$ cat src/rtl/alu_slice_sched_pkg.sv
// ----------------------------------------------------------------------------
// alu_slice_pkg
//   Shared definitions for the ALU slice scheduler: the sequencer state
//   encoding, the field layout of the 16-bit vector presented to the external
//   4-bit ALU slice, the layout of the 5-bit vector it returns, and a helper
//   that packs one pass worth of slice input.
//
//   Slice input layout (16 bits, unused bits are zero):
//     [3:0]   A nibble
//     [7:4]   B nibble
//     [8]     carry-in
//     [11:9]  opcode
//   Slice output layout (5 bits):
//     [3:0]   result nibble
//     [4]     carry-out
// ----------------------------------------------------------------------------
package alu_slice_pkg;

    typedef enum logic [1:0] {
        IDLE = 2'd0,
        RUN  = 2'd1,
        RESP = 2'd2
    } state_t;

    localparam int SLICE_W       = 16;
    localparam int SLICE_OPW     = 3;

    // Slice input field positions
    localparam int SLICE_A_LSB   = 0;
    localparam int SLICE_B_LSB   = 4;
    localparam int SLICE_CIN_BIT = 8;
    localparam int SLICE_OP_LSB  = 9;

    // Slice output field positions
    localparam int SLICE_NIB_LSB  = 0;
    localparam int SLICE_COUT_BIT = 4;

    function automatic logic [SLICE_W-1:0] slice_pack(
        input logic [SLICE_OPW-1:0] op,
        input logic [3:0]           a_nib,
        input logic [3:0]           b_nib,
        input logic                 cin
    );
        logic [SLICE_W-1:0] v;
        v                              = '0;
        v[SLICE_A_LSB  +: 4]           = a_nib;
        v[SLICE_B_LSB  +: 4]           = b_nib;
        v[SLICE_CIN_BIT]               = cin;
        v[SLICE_OP_LSB +: SLICE_OPW]   = op;
        return v;
    endfunction

endpackage

$ cat src/rtl/alu_slice_sched_if.sv
// ----------------------------------------------------------------------------
// alu_slice_sched_if
//   Request/response bundle of the ALU slice scheduler.
//     req0_* / req1_* : two valid/ready request channels (opcode, operands)
//     rsp_*           : valid/ready response channel tagged with requester id
//   Modports:
//     master : requesters and response consumer (drives requests, rsp_ready)
//     slave  : the scheduler (drives readies and the response)
// ----------------------------------------------------------------------------
interface alu_slice_sched_if #(
    parameter int NIBBLES = 4,
    parameter int OPW     = 3
);
    localparam int W = 4 * NIBBLES;

    logic           req0_valid;
    logic           req0_ready;
    logic [OPW-1:0] req0_op;
    logic [W-1:0]   req0_a;
    logic [W-1:0]   req0_b;

    logic           req1_valid;
    logic           req1_ready;
    logic [OPW-1:0] req1_op;
    logic [W-1:0]   req1_a;
    logic [W-1:0]   req1_b;

    logic           rsp_valid;
    logic           rsp_ready;
    logic           rsp_id;
    logic [W-1:0]   rsp_result;
    logic           rsp_cout;

    modport master (
        output req0_valid, req0_op, req0_a, req0_b,
        input  req0_ready,
        output req1_valid, req1_op, req1_a, req1_b,
        input  req1_ready,
        input  rsp_valid, rsp_id, rsp_result, rsp_cout,
        output rsp_ready
    );

    modport slave (
        input  req0_valid, req0_op, req0_a, req0_b,
        output req0_ready,
        input  req1_valid, req1_op, req1_a, req1_b,
        output req1_ready,
        output rsp_valid, rsp_id, rsp_result, rsp_cout,
        input  rsp_ready
    );

endinterface

$ cat src/rtl/alu_slice_sched_rr_arb.sv
// ----------------------------------------------------------------------------
// alu_slice_rr_arb
//   Two-way round-robin arbiter. Grants are combinational and only issued
//   while 'en' is high and to a requester that is asking. On a contested
//   cycle the requester that did not win last time is granted. rr_last
//   records the winner of every grant (a grant is always a handshake, since
//   it is only given to a valid requester).
//   Ports:
//     clk, rst_n  : clock, asynchronous active-low reset
//     en          : arbitration enabled (scheduler idle)
//     req0, req1  : request valids
//     gnt0, gnt1  : one-hot grants (at most one high)
// ----------------------------------------------------------------------------
module alu_slice_rr_arb (
    input  logic clk,
    input  logic rst_n,
    input  logic en,
    input  logic req0,
    input  logic req1,
    output logic gnt0,
    output logic gnt1
);

    logic rr_last_q;

    // With both requesting, rr_last=1 favours requester 0 and vice versa.
    assign gnt0 = en & req0 & (~req1 |  rr_last_q);
    assign gnt1 = en & req1 & (~req0 | ~rr_last_q);

    // NOTE: sequential state uses non-blocking assignments so every flop
    // samples the pre-edge values, independent of block ordering.
    always_ff @(posedge clk or negedge rst_n) begin
        if (!rst_n) begin
            rr_last_q <= 1'b1;
        end else if (gnt0 | gnt1) begin
            rr_last_q <= gnt1;
        end
    end

endmodule

$ cat src/rtl/alu_slice_sched.sv
// ----------------------------------------------------------------------------
// alu_slice_sched
//   Schedules W-bit operations from two requesters onto one external 4-bit
//   ALU slice. A round-robin winner is accepted in IDLE; its operation is then
//   streamed through the slice one nibble per cycle (LSB nibble first) with
//   the carry registered between passes; the assembled result and the final
//   carry are returned on a response channel tagged with the requester id.
//   Ports:
//     clk, rst_n : clock, asynchronous active-low reset
//     bus        : request/response channels (slave side)
//     slice_in   : packed slice input, zero outside RUN
//     slice_out  : slice result nibble [3:0] and carry-out [4]
//     busy       : operation in progress (RUN or RESP)
// ----------------------------------------------------------------------------
module alu_slice_sched
    import alu_slice_pkg::*;
#(
    parameter int NIBBLES = 4,
    parameter int OPW     = 3
) (
    input  logic                clk,
    input  logic                rst_n,
    alu_slice_sched_if.slave    bus,
    output logic [SLICE_W-1:0]  slice_in,
    input  logic [4:0]          slice_out,
    output logic                busy
);

    localparam int W    = 4 * NIBBLES;
    localparam int IDXW = (NIBBLES > 1) ? $clog2(NIBBLES) : 1;
    localparam logic [IDXW-1:0] LAST_IDX = IDXW'(NIBBLES - 1);

    state_t          state_q, state_d;
    logic [OPW-1:0]  op_q;
    logic [W-1:0]    a_q;
    logic [W-1:0]    b_q;
    logic            id_q;
    logic            carry_q;
    logic [W-1:0]    result_q;
    logic [IDXW-1:0] nib_idx_q;

    logic gnt0, gnt1;
    logic accept;
    logic last_pass;

    // ------------------------------------------------------------------
    // Arbitration: only open while idle, so nothing is accepted in RUN or
    // RESP, including the cycle in which the response is taken.
    // ------------------------------------------------------------------
    alu_slice_rr_arb u_arb (
        .clk   (clk),
        .rst_n (rst_n),
        .en    (state_q == IDLE),
        .req0  (bus.req0_valid),
        .req1  (bus.req1_valid),
        .gnt0  (gnt0),
        .gnt1  (gnt1)
    );

    assign bus.req0_ready = gnt0;
    assign bus.req1_ready = gnt1;
    assign accept         = gnt0 | gnt1;
    assign last_pass      = (nib_idx_q == LAST_IDX);

    // ------------------------------------------------------------------
    // Sequencer FSM
    // ------------------------------------------------------------------
    always_ff @(posedge clk or negedge rst_n) begin
        if (!rst_n) begin
            state_q <= IDLE;
        end else begin
            state_q <= state_d;
        end
    end

    // NOTE: state_d is given its default before the case so every path
    // assigns it and no latch is inferred.
    always_comb begin
        state_d = state_q;
        unique case (state_q)
            IDLE: if (accept)        state_d = RUN;
            RUN:  if (last_pass)     state_d = RESP;
            RESP: if (bus.rsp_ready) state_d = IDLE;
            default:                 state_d = IDLE;
        endcase
    end

    // ------------------------------------------------------------------
    // Operand capture and per-pass accumulation
    // ------------------------------------------------------------------
    // NOTE: the datapath registers are reset too, so the response outputs
    // and slice_in read as zero straight out of reset.
    always_ff @(posedge clk or negedge rst_n) begin
        if (!rst_n) begin
            op_q      <= '0;
            a_q       <= '0;
            b_q       <= '0;
            id_q      <= 1'b0;
            carry_q   <= 1'b0;
            result_q  <= '0;
            nib_idx_q <= '0;
        end else begin
            unique case (state_q)
                IDLE: begin
                    if (accept) begin
                        op_q      <= gnt1 ? bus.req1_op : bus.req0_op;
                        a_q       <= gnt1 ? bus.req1_a  : bus.req0_a;
                        b_q       <= gnt1 ? bus.req1_b  : bus.req0_b;
                        id_q      <= gnt1;
                        carry_q   <= 1'b0;
                        nib_idx_q <= '0;
                    end
                end
                RUN: begin
                    result_q[4*nib_idx_q +: 4] <= slice_out[SLICE_NIB_LSB +: 4];
                    carry_q                    <= slice_out[SLICE_COUT_BIT];
                    // Explicit wrap keeps the index in range for any NIBBLES.
                    nib_idx_q <= last_pass ? '0 : nib_idx_q + 1'b1;
                end
                default: ;
            endcase
        end
    end

    // ------------------------------------------------------------------
    // Outputs
    // ------------------------------------------------------------------
    assign slice_in = (state_q == RUN)
                    ? slice_pack(SLICE_OPW'(op_q),
                                 a_q[4*nib_idx_q +: 4],
                                 b_q[4*nib_idx_q +: 4],
                                 carry_q)
                    : '0;

    assign bus.rsp_valid  = (state_q == RESP);
    assign bus.rsp_id     = id_q;
    assign bus.rsp_result = result_q;
    assign bus.rsp_cout   = carry_q;
    assign busy           = (state_q != IDLE);

endmodule

$ cat src/flat_wrapper.sv
// flat-port wrapper written by rule: the top's interface ports become plain ports
module alu_slice_sched_flat import alu_slice_pkg::*;
#(
    parameter int NIBBLES = 4,
    parameter int OPW     = 3
)
  (clk, rst_n, slice_in, slice_out, busy, bus_req0_valid, bus_req0_op, bus_req0_a, bus_req0_b, bus_req0_ready, bus_req1_valid, bus_req1_op, bus_req1_a, bus_req1_b, bus_req1_ready, bus_rsp_valid, bus_rsp_id, bus_rsp_result, bus_rsp_cout, bus_rsp_ready);
  alu_slice_sched_if #(.NIBBLES(NIBBLES), .OPW(OPW)) bus_i ();
  input  logic clk;
  input  logic rst_n;
  output logic [SLICE_W-1:0] slice_in;
  input  logic [4:0] slice_out;
  output logic busy;
  input wire logic [$bits(bus_i.req0_valid)-1:0] bus_req0_valid;
  input wire logic [$bits(bus_i.req0_op)-1:0] bus_req0_op;
  input wire logic [$bits(bus_i.req0_a)-1:0] bus_req0_a;
  input wire logic [$bits(bus_i.req0_b)-1:0] bus_req0_b;
  output wire logic [$bits(bus_i.req0_ready)-1:0] bus_req0_ready;
  input wire logic [$bits(bus_i.req1_valid)-1:0] bus_req1_valid;
  input wire logic [$bits(bus_i.req1_op)-1:0] bus_req1_op;
  input wire logic [$bits(bus_i.req1_a)-1:0] bus_req1_a;
  input wire logic [$bits(bus_i.req1_b)-1:0] bus_req1_b;
  output wire logic [$bits(bus_i.req1_ready)-1:0] bus_req1_ready;
  output wire logic [$bits(bus_i.rsp_valid)-1:0] bus_rsp_valid;
  output wire logic [$bits(bus_i.rsp_id)-1:0] bus_rsp_id;
  output wire logic [$bits(bus_i.rsp_result)-1:0] bus_rsp_result;
  output wire logic [$bits(bus_i.rsp_cout)-1:0] bus_rsp_cout;
  input wire logic [$bits(bus_i.rsp_ready)-1:0] bus_rsp_ready;
  assign bus_i.req0_valid = bus_req0_valid;
  assign bus_i.req0_op = bus_req0_op;
  assign bus_i.req0_a = bus_req0_a;
  assign bus_i.req0_b = bus_req0_b;
  assign bus_req0_ready = bus_i.req0_ready;
  assign bus_i.req1_valid = bus_req1_valid;
  assign bus_i.req1_op = bus_req1_op;
  assign bus_i.req1_a = bus_req1_a;
  assign bus_i.req1_b = bus_req1_b;
  assign bus_req1_ready = bus_i.req1_ready;
  assign bus_rsp_valid = bus_i.rsp_valid;
  assign bus_rsp_id = bus_i.rsp_id;
  assign bus_rsp_result = bus_i.rsp_result;
  assign bus_rsp_cout = bus_i.rsp_cout;
  assign bus_i.rsp_ready = bus_rsp_ready;
  alu_slice_sched #(.NIBBLES(NIBBLES), .OPW(OPW)) u_core (.clk(clk), .rst_n(rst_n), .bus(bus_i), .slice_in(slice_in), .slice_out(slice_out), .busy(busy));
endmodule
$ cat config.mk
export PLATFORM = asap7
export DESIGN_NAME = alu_slice_sched_flat
export DESIGN_NICKNAME = d
export VERILOG_FILES = /design/src/rtl/alu_slice_sched_pkg.sv /design/src/rtl/alu_slice_sched_if.sv /design/src/rtl/alu_slice_sched_rr_arb.sv /design/src/rtl/alu_slice_sched.sv /design/src/flat_wrapper.sv
export SDC_FILE = /design/constraint.sdc
export NUM_CORES = 1
export LEC_CHECK = 0
export BUFFER_PORTS_ARGS = -buffer_cell BUFx2_ASAP7_75t_R
export CAP_MARGIN = 10
export CORE_MARGIN = 1
export CORE_UTILIZATION = 35
export CORNER = WC
export CTS_CLUSTER_DIAMETER = 30
export DETAILED_ROUTE_END_ITERATION = 10
export PLACE_DENSITY_LB_ADDON = 0.1
export RECOVER_POWER = 50
export SYNTH_ARGS = -nofsm -noshare
export SYNTH_HDL_FRONTEND = slang
export SYNTH_HIERARCHICAL = 1
export SYNTH_MINIMUM_KEEP_SIZE = 0
export SYNTH_SLANG_ARGS = --single-unit
$ cat constraint.sdc
# times in ps, capacitances in fF
create_clock -name clk -period 1273 [get_ports clk]
set_input_delay 318.25 -clock clk [delete_from_list [all_inputs] [get_ports clk]]
set_output_delay 318.25 -clock clk [all_outputs]
set_load 0.5 [all_outputs]
==> metrics.txt <==
family with the most delay on the worst path=buffers and inverters; Slew HR=25.6%; die area=roughly 190 sq um; ANT nets after route=0; Worst Path Max Fanout=17; maximum clock frequency=1120 MHz; vias in the first global route=between 3000 and 4000; most common cell after layout, fill and taps aside=BUFx2; post-layout min period=893 ps; largest net degree at the start of global routing=54; Sink Count=58; most frequent cells in the layout=119 x BUFx2, 71 x NAND2x1, 58 x DFFASRHQNx1, 58 x TIEHIx1, 57 x INVx1; RSZ-0062 raised after global routing=false; Tightest Pin Transition=238 ps; WL/cell=1.80 um; Nets=602; share of cells above drive strength 1=36.2%; WP depth=4; P_sw=0.0000915 W; sequential area share after synthesis=~45%; final WL=1110 um; fin crit share=70.2%; Comb pwr share=48.0%; Crit. Startpoint=u_core/state_q[0]; diode count=0; Slew Limit Fails=0; GRT Total Usage=7.27%; synthesized instance count=about 370; Final Wtd Congestion=0.531; clock power share=14.1%; Warnings, synthesis=34; DR pass1 iterations=4; DRC=0; Int Power=0.000151 W; Sw Ratio=37.6%; Yosys cell types=26; CTS root buf=BUFx4; setup slack, reg-to-reg=599 ps; Reg power frac=between 30% and 40%; maximum clock path buffer count=2; R2R cell count=6; Power Total=0.000244 W; register bit total from synthesis=58; Post-Syn Area=49.3 sq um; Worst Setup Path Type=register to primary output; IO Port Bufs=113; Placed Instance Area=roughly 60 sq um; post-route design area=62.1 sq um; placeable core area=137 sq um; Worst VDD drop=0.00124 V; Iteration-0 DRC Markers=68; min-delay worst type=register to register; Final WS setup=between 300 and 400 ps; status=complete, no violations; layout overhead on the synthesized area=25.9%; Setup Skew=5.55 ps; TritonCTS Buffers=9; leakage=554 nW; final hold viol count=0; CTS tree=done; WP data arrival=575 ps; WP data required=955 ps; post-CTS setup buffer count=0; crit-path cells=INVx1, AND3x1, AO33x2, BUFx2; M3 wire len=475 um; grt total ovfl=0; Final Util=45.3%; FF-to-FF End=u_core/a_q[9]; clock slew at reported path FFs=30 ps; Hold Path Origin=u_core/b_q[14]; IO Count=around 120; CP endpoint kind=primary output; Clock Latency Late Sink=a little under 90 ps; vias=3817; Worst Setup EP=slice_in[0]; first-pass GRT wire length=1790 um; die height=around 14 um; Worst setup SP type=register; Final HPWL DP=837 um; M2 wire length=approximately 460 um; crit-path max cell delay=151 ps; via/cell ratio=6.23; row count=43; setup_tns=0 ps; Initial Util=35.9%; Slowest-stage cell, CP=DFFASRHQNx1; Reg-to-Reg Start=u_core/state_q[1]; crit path buf inv count=2; # hold bufs at CTS=0; M4 WL=103 um; worst slack, placed=438 ps; # setup viols final=0; Clock H-tree levels=3; max_cap viols=0; Die W=between 10 and 15 um; syn avg cell area=0.135 sq um; PostCTS Resize Cnt=0; Pwr Density=3920 nW/um^2
routing by layer:
metal / share of wire (%) / global-route usage (%)
M3: 43 / 12.4
M6: 0 / 0
M7: 0 / 0
M4: 9.3 / 2.95
M5: 6.2 / 3.75
M2: 41 / 17.2
power groups by stage:
stage,combinational (W),clock [W],sequential [W]
after floorplan,0.0000981,0,0.0000887
after global placement,0.000117,0,0.0000934
after detailed placement,0.000118,0,0.0000937
after CTS,0.000119,0.0000349,0.0000927
after global routing,0.000125,0.0000363,0.0000943
final,0.000117,0.0000342,0.0000924
worst reg2reg max path, delay by kind of cell, from the launching register on:
family / cells / stage delay (ps)
flops: 1 / 178
compound gates: 3 / 190
buf+inv: 1 / 137
simple gates: 2 / 134
worst min path at each step:
stage          slack, ps  cells past startpoint             end
5_1_grt               87                      1   u_core/b_q[6]
6_report              85                      1  u_core/b_q[14]
3_5_place_dp          86                      1   u_core/a_q[3]
4_1_cts               86                      1   u_core/a_q[0]
3_3_place_gp          85                      1   u_core/a_q[4]
2_1_floorplan         82                      1   u_core/a_q[0]
through the flow:
stage | hold slack [ps] | std cells
6_report | 84.8 | 613
5_1_grt | 87.0 | 613
4_1_cts | 85.7 | 613
3_5_place_dp | 85.6 | 597
3_3_place_gp | 85.1 | 597
2_1_floorplan | 82.0 | 425
registers in the layout (all words and copies together) (netlist names):
name,cells
u_core/a_q,16
u_core/b_q,16
u_core/bus.rsp_result,16
u_core/op_q,3
u_core/nib_idx_q,2
u_core/state_q,2
u_core/bus.rsp_cout,1
u_core/bus.rsp_id,1
u_core/u_arb/rr_last_q,1
synthesized netlist by cell type, drive strengths merged:
master     count  area [sq um]
OR4            3         0.306
OA211         37          4.32
AO33           8          1.17
BUF           32          2.76
INV           59          2.60
OR5            4         0.467
TIEHI          2        0.0875
OR2            1        0.0875
TIELO          1        0.0437
AND2           4         0.350
AND3          11         0.962
AOI21         36          4.20
DFFASRHQN     58          22.0
OAI21          1         0.117
NOR2           7         0.671
AND5           4         0.467
NAND2         71          6.21
AO21          14          1.22
AO32           2         0.233
OR3            2         0.175
AND4           5         0.510
OA21           4         0.408
final cells by class:
type                    count  area (sq um)
clock buffers              15          1.76
clock inverters             1        0.0729
fillers                   773          75.2
inverters                  59          2.61
multi-input cells         214          21.9
flip-flops and latches     58          22.0
well taps                  86          2.51
tie cells                  62          2.71
repair buffers            118          8.62
kinds of logic after synthesis:
family / Yosys count / share of synthesized area (%)
simple gates: 112 / 20.7
compound gates: 102 / 23.6
other cells: 3 / 0.266
buf+inv: 91 / 10.8
flops: 58 / 44.6
No activity file was read; power rests on OpenSTA's default activity.
